==> config.mk <==
export PLATFORM = ihp-sg13g2
export DESIGN_NAME = mc_control
export DESIGN_NICKNAME = d
export VERILOG_FILES = /design/src/rtl/mc_control_pkg.sv /design/src/rtl/mc_wait_counter.sv /design/src/rtl/mc_control.sv
export SDC_FILE = /design/constraint.sdc
export NUM_CORES = 1
export LEC_CHECK = 0
export ABC_AREA = 0
export BUFFER_PORTS_ARGS = -buffer_cell sg13g2_buf_2
export CORE_MARGIN = 24
export CORE_UTILIZATION = 35
export DETAILED_ROUTE_END_ITERATION = 6
export HOLD_SLACK_MARGIN = 0.02
export PLACE_DENSITY = 0.67
export SETUP_SLACK_MARGIN = 0.3
export SKIP_CTS_REPAIR_TIMING = 1
export SYNTH_ARGS = -nofsm -noshare
export SYNTH_HDL_FRONTEND = slang
export SYNTH_SLANG_ARGS = --single-unit
==> constraint.sdc <==
create_clock -name clk -period 2.6 [get_ports clk]
set_input_delay 0.52 -clock clk [delete_from_list [all_inputs] [get_ports clk]]
set_output_delay 0.52 -clock clk [all_outputs]
set_load 0.005 [all_outputs]
==> src/rtl/mc_control_pkg.sv <==
// mc_control_pkg
//   Shared constants for the multi-cycle MIPS control unit: FSM state
//   encodings, opcode/funct values, ALU operation codes, datapath mux select
//   codes and small decode helpers.
package mc_control_pkg;

  // FSM state encodings
  localparam logic [3:0] S_FETCH  = 4'd0;
  localparam logic [3:0] S_DECODE = 4'd1;
  localparam logic [3:0] S_EXEC_R = 4'd2;
  localparam logic [3:0] S_EXEC_I = 4'd3;
  localparam logic [3:0] S_ADDR   = 4'd4;
  localparam logic [3:0] S_MEM_RD = 4'd5;
  localparam logic [3:0] S_MEM_WR = 4'd6;
  localparam logic [3:0] S_WB_ALU = 4'd7;
  localparam logic [3:0] S_WB_MEM = 4'd8;
  localparam logic [3:0] S_BRANCH = 4'd9;
  localparam logic [3:0] S_JUMP   = 4'd10;
  localparam logic [3:0] S_MULDIV = 4'd11;
  localparam logic [3:0] S_TRAP   = 4'd12;

  // Opcodes (IR[31:26])
  localparam logic [5:0] OP_RTYPE = 6'h00;
  localparam logic [5:0] OP_J     = 6'h02;
  localparam logic [5:0] OP_JAL   = 6'h03;
  localparam logic [5:0] OP_BEQ   = 6'h04;
  localparam logic [5:0] OP_BNE   = 6'h05;
  localparam logic [5:0] OP_ADDI  = 6'h08;
  localparam logic [5:0] OP_SLTI  = 6'h0A;
  localparam logic [5:0] OP_SLTIU = 6'h0B;
  localparam logic [5:0] OP_ANDI  = 6'h0C;
  localparam logic [5:0] OP_ORI   = 6'h0D;
  localparam logic [5:0] OP_XORI  = 6'h0E;
  localparam logic [5:0] OP_LUI   = 6'h0F;
  localparam logic [5:0] OP_LW    = 6'h23;
  localparam logic [5:0] OP_SW    = 6'h2B;

  // Funct codes (IR[5:0]) that the control unit cares about
  localparam logic [5:0] F_SLL   = 6'h00;
  localparam logic [5:0] F_SRL   = 6'h02;
  localparam logic [5:0] F_SRA   = 6'h03;
  localparam logic [5:0] F_SLLV  = 6'h04;
  localparam logic [5:0] F_SRLV  = 6'h06;
  localparam logic [5:0] F_SRAV  = 6'h07;
  localparam logic [5:0] F_JR    = 6'h08;
  localparam logic [5:0] F_MULT  = 6'h18;
  localparam logic [5:0] F_MULTU = 6'h19;
  localparam logic [5:0] F_DIV   = 6'h1A;
  localparam logic [5:0] F_DIVU  = 6'h1B;

  // ALU operation codes
  localparam logic [2:0] ALU_ADD   = 3'b000;
  localparam logic [2:0] ALU_SUB   = 3'b001;
  localparam logic [2:0] ALU_FUNCT = 3'b010;
  localparam logic [2:0] ALU_AND   = 3'b011;
  localparam logic [2:0] ALU_OR    = 3'b100;
  localparam logic [2:0] ALU_XOR   = 3'b101;
  localparam logic [2:0] ALU_SLT   = 3'b110;
  localparam logic [2:0] ALU_SLTU  = 3'b111;

  // Mux select codes
  localparam logic [1:0] PC_SRC_ALU    = 2'b00;
  localparam logic [1:0] PC_SRC_ALUOUT = 2'b01;
  localparam logic [1:0] PC_SRC_JUMP   = 2'b10;
  localparam logic [1:0] PC_SRC_RS     = 2'b11;

  localparam logic [1:0] SRC_B_RT      = 2'b00;
  localparam logic [1:0] SRC_B_FOUR    = 2'b01;
  localparam logic [1:0] SRC_B_IMM     = 2'b10;
  localparam logic [1:0] SRC_B_IMM_SH2 = 2'b11;

  localparam logic [1:0] DST_RT = 2'b00;
  localparam logic [1:0] DST_RD = 2'b01;
  localparam logic [1:0] DST_RA = 2'b10;

  localparam logic [1:0] WB_ALUOUT = 2'b00;
  localparam logic [1:0] WB_MDR    = 2'b01;
  localparam logic [1:0] WB_LUI    = 2'b10;
  localparam logic [1:0] WB_PC     = 2'b11;

  function automatic logic is_shift(input logic [5:0] fn);
    return (fn == F_SLL) || (fn == F_SRL) || (fn == F_SRA) ||
           (fn == F_SLLV) || (fn == F_SRLV) || (fn == F_SRAV);
  endfunction

  // Constant-amount shifts take their A operand from the shamt field
  function automatic logic is_shamt_shift(input logic [5:0] fn);
    return (fn == F_SLL) || (fn == F_SRL) || (fn == F_SRA);
  endfunction

  function automatic logic is_muldiv(input logic [5:0] fn);
    return (fn == F_MULT) || (fn == F_MULTU) || (fn == F_DIV) || (fn == F_DIVU);
  endfunction

  function automatic logic [2:0] imm_alu_op(input logic [5:0] op);
    case (op)
      OP_ANDI:  return ALU_AND;
      OP_ORI:   return ALU_OR;
      OP_XORI:  return ALU_XOR;
      OP_SLTI:  return ALU_SLT;
      OP_SLTIU: return ALU_SLTU;
      default:  return ALU_ADD;
    endcase
  endfunction

  // Logical immediates and sltiu use a zero-extended immediate
  function automatic logic imm_zero_ext(input logic [5:0] op);
    return (op == OP_ANDI) || (op == OP_ORI) || (op == OP_XORI) || (op == OP_SLTIU);
  endfunction

  // Counter width able to hold the larger of two terminal counts
  function automatic int unsigned cnt_width(input int unsigned a, input int unsigned b);
    int unsigned m;
    m = (a > b) ? a : b;
    return (m < 1) ? 1 : int'($clog2(m + 1));
  endfunction

endpackage

==> src/rtl/mc_wait_counter.sv <==
// mc_wait_counter
//   Clear/enable counter with a terminal-count compare against a run-time
//   limit. Saturates at all-ones so a disabled limit can never wrap into a
//   false terminal count.
// Ports
//   clk, rst_n : clock, synchronous active-low reset
//   clr        : synchronous clear (priority over en)
//   en         : count enable
//   limit      : terminal count value
//   count      : current count
//   tc         : count == limit
module mc_wait_counter #(
  parameter int unsigned WIDTH = 6
) (
  input  logic             clk,
  input  logic             rst_n,
  input  logic             clr,
  input  logic             en,
  input  logic [WIDTH-1:0] limit,
  output logic [WIDTH-1:0] count,
  output logic             tc
);

  always_ff @(posedge clk) begin
    // NOTE: state registers use non-blocking assignments so every flop samples pre-edge values.
    if (!rst_n)                   count <= '0;
    else if (clr)                 count <= '0;
    else if (en && (count != '1)) count <= count + WIDTH'(1);
  end

  assign tc = (count == limit);

endmodule

==> src/rtl/mc_control.sv <==
// mc_control
//   Multi-cycle MIPS control unit. Sequences FETCH/DECODE/EXEC/MEM/WB for each
//   instruction, waits on the memory ready handshake with a timeout, runs an
//   iterative mult/div unit and traps on illegal opcodes.
// Ports
//   clk, rst_n          : clock, synchronous active-low reset
//   opcode, funct       : IR fields (stable from DECODE onward)
//   zero                : ALU zero flag
//   mem_ready           : memory completes the access this cycle
//   mem_req/mem_we/iord : memory port control
//   ir_write/pc_write   : IR and PC load enables
//   pc_src, alu_src_a, alu_src_b, alu_op, shift, alu_src_shamt, ext_sign,
//   reg_dst, mem_to_reg : datapath mux selects and ALU control
//   reg_write           : register file write enable
//   muldiv_start        : one-cycle start pulse to the mult/div unit
//   hilo_write          : one-cycle HI/LO write pulse
//   instr_done          : pulse on the last cycle of each instruction
//   illegal, mem_fault  : sticky trap flags
module mc_control
  import mc_control_pkg::*;
#(
  parameter int unsigned ALUOP_W       = 3,
  parameter int unsigned HAS_MULDIV    = 1,
  parameter int unsigned MULDIV_CYCLES = 32,
  parameter int unsigned MEM_TIMEOUT   = 15
) (
  input  logic               clk,
  input  logic               rst_n,
  input  logic [5:0]         opcode,
  input  logic [5:0]         funct,
  input  logic               zero,
  input  logic               mem_ready,
  output logic               mem_req,
  output logic               mem_we,
  output logic               iord,
  output logic               ir_write,
  output logic               pc_write,
  output logic [1:0]         pc_src,
  output logic               alu_src_a,
  output logic [1:0]         alu_src_b,
  output logic [ALUOP_W-1:0] alu_op,
  output logic               shift,
  output logic               alu_src_shamt,
  output logic               ext_sign,
  output logic [1:0]         reg_dst,
  output logic [1:0]         mem_to_reg,
  output logic               reg_write,
  output logic               muldiv_start,
  output logic               hilo_write,
  output logic               instr_done,
  output logic               illegal,
  output logic               mem_fault
);

  localparam int unsigned CNT_W = cnt_width(MULDIV_CYCLES, MEM_TIMEOUT);
  localparam logic [CNT_W-1:0] MD_LAST  = CNT_W'(MULDIV_CYCLES - 1);
  localparam logic [CNT_W-1:0] TO_LIMIT = CNT_W'(MEM_TIMEOUT);
  localparam logic TIMEOUT_EN = (MEM_TIMEOUT != 0);
  localparam logic MD_LEGAL   = (HAS_MULDIV != 0);

  logic [3:0]       state, next_state;
  logic             in_access, in_muldiv, timeout;
  logic             cnt_clr, cnt_en, cnt_tc;
  logic [CNT_W-1:0] cnt, cnt_limit;

  assign in_access = (state == S_FETCH) || (state == S_MEM_RD) || (state == S_MEM_WR);
  assign in_muldiv = (state == S_MULDIV);

  // One counter serves both uses: in an access it counts wait cycles, in
  // MULDIV it counts iterations. It is cleared in every other state, so it
  // always starts at zero on entry to either.
  assign cnt_clr   = !(in_access || in_muldiv) || (in_access && mem_ready);
  assign cnt_en    = in_muldiv || (in_access && !mem_ready);
  assign cnt_limit = in_muldiv ? MD_LAST : TO_LIMIT;

  // The count equals the number of wait cycles already spent; on the cycle
  // it reaches MEM_TIMEOUT a late mem_ready still completes the access.
  assign timeout = TIMEOUT_EN && in_access && !mem_ready && cnt_tc;

  mc_wait_counter #(.WIDTH(CNT_W)) u_wait_counter (
    .clk   (clk),
    .rst_n (rst_n),
    .clr   (cnt_clr),
    .en    (cnt_en),
    .limit (cnt_limit),
    .count (cnt),
    .tc    (cnt_tc)
  );

  // Next-state logic
  always_comb begin
    next_state = state;
    case (state)
      S_FETCH: begin
        if (mem_ready)    next_state = S_DECODE;
        else if (timeout) next_state = S_TRAP;
      end
      S_DECODE: begin
        case (opcode)
          OP_RTYPE: begin
            if (funct == F_JR)         next_state = S_JUMP;
            else if (is_muldiv(funct)) next_state = MD_LEGAL ? S_MULDIV : S_TRAP;
            else                       next_state = S_EXEC_R;
          end
          OP_ADDI, OP_ANDI, OP_ORI, OP_XORI,
          OP_SLTI, OP_SLTIU, OP_LUI:   next_state = S_EXEC_I;
          OP_LW, OP_SW:                next_state = S_ADDR;
          OP_BEQ, OP_BNE:              next_state = S_BRANCH;
          OP_J, OP_JAL:                next_state = S_JUMP;
          default:                     next_state = S_TRAP;
        endcase
      end
      S_EXEC_R, S_EXEC_I: next_state = S_WB_ALU;
      S_ADDR:   next_state = (opcode == OP_LW) ? S_MEM_RD : S_MEM_WR;
      S_MEM_RD: begin
        if (mem_ready)    next_state = S_WB_MEM;
        else if (timeout) next_state = S_TRAP;
      end
      S_MEM_WR: begin
        if (mem_ready)    next_state = S_FETCH;
        else if (timeout) next_state = S_TRAP;
      end
      S_WB_ALU, S_WB_MEM, S_BRANCH, S_JUMP: next_state = S_FETCH;
      S_MULDIV: if (cnt_tc) next_state = S_FETCH;
      S_TRAP:   next_state = S_TRAP;
      default:  next_state = S_FETCH;
    endcase
  end

  always_ff @(posedge clk) begin
    if (!rst_n) begin
      state     <= S_FETCH;
      illegal   <= 1'b0;
      mem_fault <= 1'b0;
    end else begin
      state <= next_state;
      if ((state == S_DECODE) && (next_state == S_TRAP)) illegal <= 1'b1;
      if (timeout) mem_fault <= 1'b1;
    end
  end

  // Output decode. Write enables for the register file, memory and HI/LO
  // depend only on the state register and the held IR fields; only IR/PC
  // loads, the branch PC write and the store-done pulse follow mem_ready/zero.
  always_comb begin
    // NOTE: every output gets a default before the case so no path can infer a latch.
    mem_req       = 1'b0;
    mem_we        = 1'b0;
    iord          = 1'b0;
    ir_write      = 1'b0;
    pc_write      = 1'b0;
    pc_src        = PC_SRC_ALU;
    alu_src_a     = 1'b0;
    alu_src_b     = SRC_B_RT;
    alu_op        = ALUOP_W'(ALU_ADD);
    shift         = 1'b0;
    alu_src_shamt = 1'b0;
    ext_sign      = 1'b0;
    reg_dst       = DST_RT;
    mem_to_reg    = WB_ALUOUT;
    reg_write     = 1'b0;
    muldiv_start  = 1'b0;
    hilo_write    = 1'b0;
    instr_done    = 1'b0;
    case (state)
      S_FETCH: begin
        mem_req   = 1'b1;
        alu_src_b = SRC_B_FOUR;
        ir_write  = mem_ready;
        pc_write  = mem_ready;
      end
      S_DECODE: begin
        // Precompute the branch target into ALUOut
        alu_src_b = SRC_B_IMM_SH2;
      end
      S_EXEC_R: begin
        alu_src_a     = 1'b1;
        alu_op        = ALUOP_W'(ALU_FUNCT);
        shift         = is_shift(funct);
        alu_src_shamt = is_shamt_shift(funct);
      end
      S_EXEC_I: begin
        alu_src_a = 1'b1;
        alu_src_b = SRC_B_IMM;
        alu_op    = ALUOP_W'(imm_alu_op(opcode));
        ext_sign  = imm_zero_ext(opcode);
      end
      S_ADDR: begin
        alu_src_a = 1'b1;
        alu_src_b = SRC_B_IMM;
      end
      S_MEM_RD: begin
        mem_req = 1'b1;
        iord    = 1'b1;
      end
      S_MEM_WR: begin
        mem_req    = 1'b1;
        iord       = 1'b1;
        mem_we     = 1'b1;
        instr_done = mem_ready;
      end
      S_WB_ALU: begin
        reg_write  = 1'b1;
        reg_dst    = (opcode == OP_RTYPE) ? DST_RD : DST_RT;
        mem_to_reg = (opcode == OP_LUI) ? WB_LUI : WB_ALUOUT;
        instr_done = 1'b1;
      end
      S_WB_MEM: begin
        reg_write  = 1'b1;
        mem_to_reg = WB_MDR;
        instr_done = 1'b1;
      end
      S_BRANCH: begin
        alu_src_a  = 1'b1;
        alu_op     = ALUOP_W'(ALU_SUB);
        pc_src     = PC_SRC_ALUOUT;
        pc_write   = (opcode == OP_BNE) ? !zero : zero;
        instr_done = 1'b1;
      end
      S_JUMP: begin
        pc_write   = 1'b1;
        instr_done = 1'b1;
        if (opcode == OP_RTYPE) begin
          pc_src = PC_SRC_RS;
        end else begin
          pc_src = PC_SRC_JUMP;
          if (opcode == OP_JAL) begin
            // PC already holds PC+4 from FETCH
            reg_write  = 1'b1;
            reg_dst    = DST_RA;
            mem_to_reg = WB_PC;
          end
        end
      end
      S_MULDIV: begin
        muldiv_start = (cnt == '0);
        hilo_write   = cnt_tc;
        instr_done   = cnt_tc;
      end
      default: ;
    endcase
  end

endmodule

==> results of run 1 <==
## logic make-up after synthesis
kind of cell    Yosys count  share of synthesized area, %
buf+inv                  22                          10.4
simple gates             97                          40.2
flops                    12                          25.1
other cells               1                         0.310
mux                       2                          1.55
compound gates           49                          20.7
xor+xnor                  3                          1.86
## layer usage
layer	vias to the layer above	track usage, %	wire [um]
Metal1	754	-	-
Metal2	598	11.3	3120
Metal3	20	6.91	2380
Metal4	0	0	54
Metal5	-	0	0
## placed cells by master (no fill, tap or decap), types with 3 or more instances in the layout
| cell type | netlist | final |
|---|---|---|
| sg13g2_nor3_2 | 5 | 5 |
| sg13g2_nand4_1 | 5 | 5 |
| sg13g2_buf_1 | 1 | 11 |
| sg13g2_buf_2 | 1 | 41 |
| sg13g2_nand2_1 | 7 | 7 |
| sg13g2_and4_1 | 4 | 4 |
| sg13g2_a21oi_1 | 21 | 21 |
| sg13g2_nor4_1 | 4 | 4 |
| sg13g2_buf_4 | 3 | 3 |
| sg13g2_dfrbpq_1 | 12 | 12 |
| sg13g2_o21ai_1 | 17 | 17 |
| sg13g2_nor2_1 | 21 | 21 |
| sg13g2_inv_1 | 12 | 12 |
| sg13g2_nor2b_1 | 13 | 13 |
| sg13g2_tiehi | 1 | 12 |
| sg13g2_a21o_1 | 5 | 5 |
| sg13g2_and2_1 | 9 | 9 |
| sg13g2_nand3b_1 | 3 | 3 |
| sg13g2_nand3_1 | 6 | 6 |
| sg13g2_a22oi_1 | 3 | 3 |
| sg13g2_nand2b_1 | 10 | 10 |
## sequential cells by signal, summed over array words and instances, names as in the netlist
signal                flops
u_wait_counter.count      6
state                     4
illegal                   1
mem_fault                 1
## power groups by stage
stage,Clock [mW],Combinational [mW],Sequential [mW]
2_1_floorplan,0,0.311,0.315
3_3_place_gp,0,0.433,0.325
3_5_place_dp,0,0.431,0.324
4_1_cts,0.0828,0.434,0.320
5_1_grt,0.0896,0.485,0.325
6_report,0.0790,0.429,0.322
## worst min-delay path: cells and delay by family (launching register included)
| family | cells | cell delay, ns |
|---|---|---|
| compound gates | 1 | 0.05 |
| buf+inv | 1 | 0.03 |
| flops | 1 | 0.18 |
## layout make-up
cell class,count,share of cell area (%)
repair buffers,52,16.5
flip-flops and latches,12,21.4
clock buffers,3,1.59
inverters,12,2.38
tie cells,12,3.18
multi-input cells,151,54.9
## how the worst max path moves through the flow
stage	start	endpoint	slack (ns)	cells past startpoint
2_1_floorplan	opcode[2]	pc_write	1.00	6
3_3_place_gp	opcode[2]	pc_write	0.69	8
3_5_place_dp	opcode[2]	pc_write	0.67	8
4_1_cts	opcode[2]	pc_write	0.66	8
5_1_grt	opcode[2]	pc_write	0.53	8
6_report	opcode[2]	pc_write	0.66	8
## stage by stage
stage | hold WS, ns | power (mW)
finish | 0.295 | 0.829
global route | 0.316 | 0.900
detailed placement | 0.281 | 0.755
floorplan | 0.269 | 0.627
global placement | 0.276 | 0.758
CTS | 0.304 | 0.837
==> results.md, run 1 <==
- Status: finished clean
- Depth of the most critical reg-to-reg path: 6
- Wirelength, routed: ~5500 um
- Hold EP: mem_fault$_SDFFE_PN0P_
- P_sw: just over 0.3 mW
- Sequential element share of the synthesized area: 25.1%
- Worst-path cell chain: buf_2 > buf_1 > nor2b_1 > nand3_1 > xnor2_1 > a21oi_1 > o21ai_1 > buf_2
- Num rows: 21
- Growth of design area from synthesis to finish: 17.0%
- Required arrival time at the worst endpoint: 2.08 ns
- Combined buffer and inverter count along the critical path: 3
- Vias: about 1,400
- Sequential cell fraction of total power: roughly two fifths
- Peak clock frequency supported by timing: 0.516 GHz
- First-pass GRT wire length: a little under 9000 um
- Arr. time, crit path: between 1 and 1.5 ns
- Netlist area before placement: 2340 um2
- Number of nets in the layout: 260
- Peak supply drop: 4.82 mV
- Pre-CTS setup slack: about 0.67 ns
- Largest fanout on the critical path: 7
- Placeable Area: 6480 um2
- Largest cells by area after synthesis: sg13g2_dfrbpq_1, sg13g2_a21oi_1, sg13g2_o21ai_1
- Worst path top cell family by delay: simple AND/OR/NAND/NOR gates
- DRC violation total after the first TritonRoute iteration: 95
- Longest Clk Path Bufs: 2
- Yosys cell types: 34
- Area of the die: roughly 17,000 um2
- Kind of path behind the tightest hold check: register to register
- Final weighted congestion of routability-driven global placement: approximately 0.50
- Total number of yosys warnings: 1
- Number of nets with antenna violations after routing: 0
- Core utilization of the finished layout: around 42%
- Post-detailed-route via-to-cell ratio: 5.67
- Clock period minus worst slack: around 1.9 ns
- FF+latch count, synth: 12
- Max H-tree Level: 1
- Period utilisation layout: between 70% and 80%
- CTS clock-pin slew for the worst setup and hold paths: around 0.040 ns
- Die outline height: roughly 130 um
- Endpoint of the worst-slack reg-to-reg timing path: illegal$_SDFFE_PN0P_
- Dominant cell type by area after synthesis: sg13g2_dfrbpq_1
- Final setup vio count: 0
- Design Area, Final: ~2700 um2
- Largest net degree at the start of global routing: 9
- Crit end category: output port
- Final clock skew: slightly above 0.0006 ns
- Width of the die: around 130 um
- Post-synthesis average cell area: roughly 13 um2
- Grt ovf: 0
- Switching power as a share of total power: between 30% and 40%
- MaxCap Viol Count: 0
- Setup repair after global routing missed its margin: false
- Yosys top cell area share: between 20% and 30%
- Placed Instances: around 240
- Setup slack of the worst register-to-register path: ~1.3 ns
- Fill cell instance count of the final layout: around 440
- Power share of the clock group: 9.5%
- Placed Area: between 2000 and 3000 um2
- Stage delay of the slowest cell on the critical path: 0.19 ns
- Antenna diodes: 0
- PwrDens: a little over 300 nW/um2
- Number of global-route vias before repair: 1,388
- Most used standard cells in the synthesized netlist: sg13g2_a21oi_1, sg13g2_nor2_1, sg13g2_o21ai_1, sg13g2_nor2b_1
- Cell at the root of the clock tree: sg13g2_buf_4
- Clock tree from TritonCTS: built
- Count of mapped cells out of synthesis: around 190
- Final Max Slew Viols: 0
- FF-to-FF Start: state[1]$_SDFF_PN0_
- Routed len/inst: 22.9 um
- HPWL after detailed placement: around 4700 um
- Number of max-fanout violations in the final report: 0
- Type of the worst setup path: input pin to output port
- Quantity of I/O buffers inserted on ports: approximately 40
- Final routed DRC violation total: 0
- Worst slew slack as a fraction of its limit: between 80% and 90%
- Number of well taps: 0
- Final Non-Filler Cells: roughly 240
- Leakage power figure: 239 nW
- Final Hold Vio Count: 0
- Design internal power: approximately 0.53 mW
- Sequential Area: ~590 um2
- Element type at the critical path start: input pin
- Clock sink total: 12
- Io pins: 42
- Most numerous cell on the critical path: sg13g2_buf_2
- PnR worst setup slack: ~0.66 ns
- Initial cell density of the core: roughly 36%
- Cell depth of the worst min-delay path: 2
- Combinational power share: 51.7%
- Final total negative setup slack: 0 ns
- Slowest cell on the critical path: sg13g2_nor2b_1
- Area of combinational cells with multiple inputs: roughly 1500 um2
- Share of final-layout standard cells stronger than drive strength 1: a little under a quarter
- Total track usage: 4.42%
- Clk Latency, worst-skew pair: roughly 0.17 ns
- TritonCTS Buffers: 3
- Slew at the pin with the worst max-slew slack: 0.317 ns
- Antenna violations before repair: 0
- Startpoint of the most critical hold path: mem_fault$_SDFFE_PN0P_
- TritonRoute pass-1 iters: 4
- Leading register cell type out of synthesis: sg13g2_dfrbpq_1
No activity file was read; power rests on OpenSTA's default activity.
==> inputs of run 2 (changes only) <==
--- a/config.mk
+++ b/config.mk
@@ -5,13 +5,13 @@
 export SDC_FILE = /design/constraint.sdc
 export NUM_CORES = 1
 export LEC_CHECK = 0
-export ABC_AREA = 0
+export ABC_AREA = 1
 export BUFFER_PORTS_ARGS = -buffer_cell sg13g2_buf_2
 export CORE_MARGIN = 24
 export CORE_UTILIZATION = 35
 export DETAILED_ROUTE_END_ITERATION = 6
 export HOLD_SLACK_MARGIN = 0.02
-export PLACE_DENSITY = 0.67
+export PLACE_DENSITY = 0.7
 export SETUP_SLACK_MARGIN = 0.3
 export SKIP_CTS_REPAIR_TIMING = 1
 export SYNTH_ARGS = -nofsm -noshare
==> constraint.sdc (replaced) <==
create_clock -name clk -period 1.6 [get_ports clk]
set_input_delay 0.32 -clock clk [delete_from_list [all_inputs] [get_ports clk]]
set_output_delay 0.32 -clock clk [all_outputs]
set_load 0.005 [all_outputs]
==> results.md, run 2 <==
- Routed wl Metal4: 309 um (+470%)
- Design Area, Final: 3050 um2 (+11%)
- Flip-flop count of the largest register, all copies and words added: 6 (unchanged)
- Growth of design area from synthesis to finish: 45.2%
- Number of well taps: 0 (unchanged)
- Number of nets in the layout: 300 (+15%)
- Slew at the pin with the worst max-slew slack: 0.259 ns (-0.0579 ns)
- Metal2 track demand over resource in global routing: 11.7% (+0.42 points)
- DRC violation total after the first TritonRoute iteration: 106 (+12%)
- Number of max-fanout violations in the final report: 0 (unchanged)
- Area of the die: 15,800 um2 (-6.6%)
- Quantity of I/O buffers inserted on ports: 41 (unchanged)
- Yosys top cell area share: 28.0% (+2.9 points)
- Area fraction in and, or, nand and nor cells after synthesis: 45.6% (+5.5 points)
- Metal2 Routed Length: 3370 um (+8.1%)
- TritonRoute pass-1 iters: 4 (unchanged)
- Period utilisation layout: slightly below 90%
- Netlist area before placement: 2100 um2 (-10%)
- Final setup vio count: 0 (unchanged)
- Most instantiated library cell after synthesis: sg13g2_inv_1
- Peak-usage layer in the global routing report: Metal2
- Antenna violations before repair: 0 (unchanged)
- Type of the worst setup path: input pin to output port
- Main combinational cell family by area after synthesis: simple AND/OR/NAND/NOR gates
- Vias: 1,538 (+12%)
- Commonest non-fill, non-tap cell in the layout: sg13g2_buf_2
- Antenna diodes: 0 (unchanged)
- Multiplexer share of the synthesized area: 0% (-1.5 points)
- Sequential element share of the synthesized area: 28.0% (+2.9 points)
- Parity-gate share of the synthesized area counting xor and xnor cells: 0.690% (-1.2 points)
- Leading registers by flop count: u_wait_counter.count (6), state (4)
- Most used standard cells in the synthesized netlist: sg13g2_inv_1, sg13g2_nand2_1, sg13g2_nor2_1, sg13g2_a21oi_1, sg13g2_nor3_1
- Worst slew slack as a fraction of its limit: 89.7% (+2.3 points)
- Metal3 wirelength from detailed routing: 2300 um (-3.2%)
- Setup slack of the worst register-to-register path: 0.22 ns (-1.11 ns)
- Grt ovf: 0 (unchanged)
- PnR worst setup slack: 0.169 ns (-0.494 ns)
- Final clock skew: 0.000501 ns (-0.000105 ns)
- Count of mapped cells out of synthesis: 198 (+6.5%)
- Pre-CTS setup slack: 0.108 ns (-0.557 ns)
- Status: finished clean
- Number of global-route vias before repair: 1,377 (-0.79%)
- Max H-tree Level: 1 (unchanged)
- Routed len/inst: 21.2 um (-7.5%)
- Leakage power figure: 173 nW (-28%)
- Post-synthesis average cell area: 10.6 um2 (-16%)
- Metal4 capacity usage during global routing: 0% (unchanged)
- Required arrival time at the worst endpoint: 1.28 ns (-0.80 ns)
- Clock period minus worst slack: 1.43 ns
- Setup repair after global routing missed its margin: true
- Crit end category: output port
- Width of the die: 126 um (-3.3%)
- Leading register cell type out of synthesis: sg13g2_dfrbpq_1
- Number of nets with antenna violations after routing: 0 (unchanged)
- Clk Latency, worst-skew pair: 0.17 ns (about the same)
- Final weighted congestion of routability-driven global placement: 0.508 (+1.5%)
- Total track usage: 4.58% (+0.16 points)
- Largest Register: u_wait_counter.count
- Io pins: 42 (unchanged)
- Arr. time, crit path: 1.11 ns (-0.31 ns)
- Clock sink total: 12 (unchanged)
- Dominant cell type by area after synthesis: sg13g2_dfrbpq_1
- Peak clock frequency supported by timing: between 0.6 and 0.7 GHz
- Num rows: 19 (-9.5%)
- First-pass GRT wire length: 8260 um (-4.7%)
- Largest cells by area after synthesis: sg13g2_dfrbpq_1, sg13g2_inv_1, sg13g2_nand2_1
- Placed Instances: 253 (+5.9%)
- CTS clock-pin slew for the worst setup and hold paths: 0.04 ns (about the same)
- Share of final-layout standard cells stronger than drive strength 1: 37.2% (+15 points)
- Longest Clk Path Bufs: 2 (unchanged)
- Compound-cell area share of the yosys netlist: 14.7% (-6.0 points)
- Final Max Slew Viols: 0 (unchanged)
- Placed Area: 2580 um2 (-4.5%)
- Final Hold Vio Count: 0 (unchanged)
- Die outline height: 126 um (-3.3%)
- Post-detailed-route via-to-cell ratio: 5.45 (-3.8%)
- Largest fanout on the critical path: 3 (-4)
- Clock tree from TritonCTS: built
- FF+latch count, synth: 12 (unchanged)
- Yosys cell types: 24 (-29%)
- Final Non-Filler Cells: 282 (+17%)
- Final routed DRC violation total: 0 (unchanged)
- Placeable Area: 5550 um2 (-14%)
- Largest net degree at the start of global routing: 7 (-2)
- Wirelength, routed: 5980 um (+7.8%)
- TritonCTS Buffers: 3 (unchanged)
- Final total negative setup slack: 0 ns (unchanged)
- Metal3 Resource Use GR: 7.17% (+0.26 points)
- Leading cell types in the layout, fill and taps excluded: sg13g2_buf_2, sg13g2_inv_1, sg13g2_buf_1
- HPWL after detailed placement: 4600 um (-2.2%)
- Initial cell density of the core: 37.9% (+1.7 points)
- MaxCap Viol Count: 0 (unchanged)
- PwrDens: 457 nW/um2 (+51%)
- Peak supply drop: 3.23 mV (-33%)
- Element type at the critical path start: input pin
- Kind of path behind the tightest hold check: register to register
- Cell at the root of the clock tree: sg13g2_buf_4
- Total number of yosys warnings: 1 (unchanged)
run 2: critical path, cell delays in order:
cell and delay [ns]:
sg13g2_buf_16 0.06, sg13g2_nor2_2 0.07, sg13g2_nand2_2 0.09, sg13g2_nor3_2 0.16
sg13g2_inv_1 0.07, sg13g2_nor2_2 0.06, sg13g2_o21ai_1 0.06, sg13g2_a21oi_1 0.07
sg13g2_or3_1 0.08, sg13g2_buf_2 0.07
run 2: layer usage:
layer	up-vias	part of all wire, %
Metal2	677	56
Metal1	799	-
Metal3	62	38
Metal5	-	0
Metal4	0	5.2
run 2: layout make-up:
cell class                 count  area [um2]
timing repair buffer          70         677
tie                           12        87.1
sequential                    12         599
multi-input combinational    145        1390
fill                         330        2500
clock buffer                   3        43.5
inverter                      40         254
run 2: power breakdown:
| part | total [mW] | internal, mW | switching, mW |
|---|---|---|---|
| Combinational | 0.724 | 0.310 | 0.415 |
| Sequential | 0.541 | 0.501 | 0.0404 |
| Clock | 0.131 | 0.0690 | 0.0616 |
run 2: cell families after synthesis:
kind of cell              Yosys count
AOI/OAI and AO/OA                  33
xor gates and xnor gates            1
buffers and inverters              40
DFF                                12
other                               1
and+or+nand+nor                   111
run 2: final timing paths:
kind,start,end,cells after the start
worst max register to register,state[3]$_SDFF_PN0_,u_wait_counter.count[3]$_SDFFE_PP0P_,11
worst min register to register,u_wait_counter.count[0]$_SDFFE_PP0P_,u_wait_counter.count[0]$_SDFFE_PP0P_,1
worst max-delay path,opcode[4],pc_write,10
worst min-delay path,u_wait_counter.count[0]$_SDFFE_PP0P_,u_wait_counter.count[0]$_SDFFE_PP0P_,1
run 2: metrics by stage:
step	hold WS (ns)	power [mW]	utilization (%)
4_1_cts	0.294	1.25	47.2
3_5_place_dp	0.281	1.12	46.4
6_report	0.286	1.40	55.0
5_1_grt	0.302	1.50	55.0
3_3_place_gp	0.279	1.12	46.4
2_1_floorplan	0.264	0.872	-
==> inputs of run 3 (changes only) <==
--- a/config.mk
+++ b/config.mk
@@ -10,8 +10,10 @@
 export CORE_MARGIN = 24
 export CORE_UTILIZATION = 35
 export DETAILED_ROUTE_END_ITERATION = 6
+export GPL_ROUTABILITY_DRIVEN = 0
 export HOLD_SLACK_MARGIN = 0.02
 export PLACE_DENSITY = 0.7
+export RECOVER_POWER = 100
 export SETUP_SLACK_MARGIN = 0.3
 export SKIP_CTS_REPAIR_TIMING = 1
 export SYNTH_ARGS = -nofsm -noshare
==> results.md, run 3 (same netlist as run 2, synthesis figures left out) <==
- Clock period minus worst slack: 1.45 ns (+0.0168 ns)
- Longest Clk Path Bufs: 2 (unchanged)
- Vias: 1,529 (-0.59%)
- MaxCap Viol Count: 0 (unchanged)
- Grt ovf: 0 (unchanged)
- Routed len/inst: 21.1 um (-0.55%)
- Setup repair after global routing missed its margin: true
- First-pass GRT wire length: 8260 um (unchanged)
- First element of the critical path: state[2]$_SDFF_PN0_
- Endpoint of the worst-slack reg-to-reg timing path: u_wait_counter.count[3]$_SDFFE_PP0P_
- PnR worst setup slack: 0.153 ns (-0.0168 ns)
- Flip-flop count of the largest register, all copies and words added: 6 (unchanged)
- DRC violation total after the first TritonRoute iteration: 79 (-25%)
- Hold_ws: 0.287 ns (+0.000313 ns)
- Placeable Area: 5550 um2 (unchanged)
- Antenna diodes: 0 (unchanged)
- Number of nets in the layout: 300 (unchanged)
- Width of the die: 126 um (unchanged)
- Design Area, Final: 2980 um2 (-2.3%)
- Num rows: 19 (unchanged)
- TritonRoute pass-1 iters: 4 (unchanged)
- Die outline height: 126 um (unchanged)
- Type of the worst setup path: register to output port
- PwrDens: 454 nW/um2 (-0.70%)
- Clock tree from TritonCTS: built
- Leading cell types in the layout, fill and taps excluded: sg13g2_buf_1, sg13g2_buf_2, sg13g2_inv_1
- Largest Register: u_wait_counter.count
- Pre-CTS setup slack: 0.108 ns (unchanged)
- Core utilization of the finished layout: 53.7% (-1.3 points)
- Setup slack of the worst register-to-register path: 0.19 ns (-0.03 ns)
- TritonCTS Buffers: 3 (unchanged)
- Required arrival time at the worst endpoint: 1.28 ns (about the same)
- HPWL after detailed placement: 4600 um (unchanged)
- Final setup vio count: 0 (unchanged)
- Number of global-route vias before repair: 1,377 (unchanged)
- Leading registers by flop count: u_wait_counter.count (6), state (4)
- Final Non-Filler Cells: 282 (unchanged)
- Leakage power figure: 174 nW (+0.57%)
- Destination of the critical timing path: instr_done
- Period utilisation layout: 90.5% (+1.1 points)
- Antenna violations before repair: 0 (unchanged)
- Io pins: 42 (unchanged)
- Peak supply drop: 3.19 mV (-1.1%)
- Placed Area: 2580 um2 (unchanged)
- Share of final-layout standard cells stronger than drive strength 1: 29.4% (-7.8 points)
- Element type at the critical path start: register
- Placed Instances: 253 (unchanged)
- Startpoint of the most critical hold path: illegal$_SDFFE_PN0P_
- Quantity of I/O buffers inserted on ports: 41 (unchanged)
- Final clock skew: 0.00245 ns (+0.00194 ns)
- Wirelength, routed: 5950 um (-0.55%)
- Total track usage: 4.58% (unchanged)
- Initial cell density of the core: 37.9% (unchanged)
- FF-to-FF Start: state[3]$_SDFF_PN0_
- Number of well taps: 0 (unchanged)
- CTS clock-pin slew for the worst setup and hold paths: 0.04 ns (about the same)
- Clk Latency, worst-skew pair: 0.17 ns (about the same)
- Peak clock frequency supported by timing: 0.691 GHz (-1.2%)
- Slew at the pin with the worst max-slew slack: 0.257 ns (-0.00235 ns)
- Kind of path behind the tightest hold check: register to register
- Number of max-fanout violations in the final report: 0 (unchanged)
- Final total negative setup slack: 0 ns (unchanged)
- Status: finished clean
- PnR Total Power: 1.35 mW (-3.0%)
- Final Hold Vio Count: 0 (unchanged)
- Growth of design area from synthesis to finish: 41.8%
- Cell at the root of the clock tree: sg13g2_buf_4
- Largest fanout on the critical path: 4 (+1)
- Post-detailed-route via-to-cell ratio: 5.42 (-0.59%)
- Final Max Slew Viols: 0 (unchanged)
- Commonest non-fill, non-tap cell in the layout: sg13g2_buf_1
- Number of nets with antenna violations after routing: 0 (unchanged)
- Arr. time, crit path: 1.13 ns (+0.02 ns)
- Max H-tree Level: 1 (unchanged)
- Clock sink total: 12 (unchanged)
- Final routed DRC violation total: 0 (unchanged)
- Area of the die: 15,800 um2 (unchanged)
- Crit end category: output port
- Largest net degree at the start of global routing: 7 (unchanged)
- Worst slew slack as a fraction of its limit: 89.8% (+0.094 points)
- Depth of the most critical reg-to-reg path: 11 (unchanged)
run 3: changes by cell type in the layout (fill, tap and decap cells not counted), moves of 2 or more:
cell / change
sg13g2_buf_2: -9
sg13g2_inv_2: -3
sg13g2_nand2_2: -2
sg13g2_nor2_2: -3
sg13g2_nor3_2: -3
sg13g2_nor2_1: +3
sg13g2_inv_1: +3
sg13g2_buf_1: +9
sg13g2_nor3_1: +3
sg13g2_nand2_1: +2
run 3: report_power, final:
part	switching [mW]	internal, mW
logic	0.391	0.292
registers	0.0383	0.501
clock network	0.0631	0.0690
run 3: routing by layer:
metal	global-route usage [%]	up-vias	routed length, um
Metal3	7.17	63	2280
Metal1	-	800	-
Metal4	0	0	347
Metal2	11.7	666	3320
Metal5	0	-	0
run 3: worst max-delay path, cell delays in order, from the launching register on:
cell,delay (ns)
sg13g2_dfrbpq_2,0.20
sg13g2_inv_4,0.03
sg13g2_nand2_2,0.07
sg13g2_buf_1,0.09
sg13g2_nor2_2,0.08
sg13g2_inv_1,0.08
sg13g2_nand2_1,0.04
sg13g2_nor2b_1,0.15
sg13g2_o21ai_1,0.08
sg13g2_nand3_1,0.04
sg13g2_buf_2,0.08
run 3: final cells by class:
class / instances / area, um2
timing repair buffer: 70 / 660
fill: 343 / 2570
sequential: 12 / 599
tie: 12 / 87.1
clock buffer: 3 / 43.5
multi-input combinational: 145 / 1340
inverter: 40 / 249
run 3: worst min-delay path by stage:
stage,end,cells past startpoint
2_1_floorplan,u_wait_counter.count[2]$_SDFFE_PP0P_,2
3_3_place_gp,illegal$_SDFFE_PN0P_,2
3_5_place_dp,illegal$_SDFFE_PN0P_,2
4_1_cts,illegal$_SDFFE_PN0P_,2
5_1_grt,u_wait_counter.count[0]$_SDFFE_PP0P_,1
6_report,illegal$_SDFFE_PN0P_,2
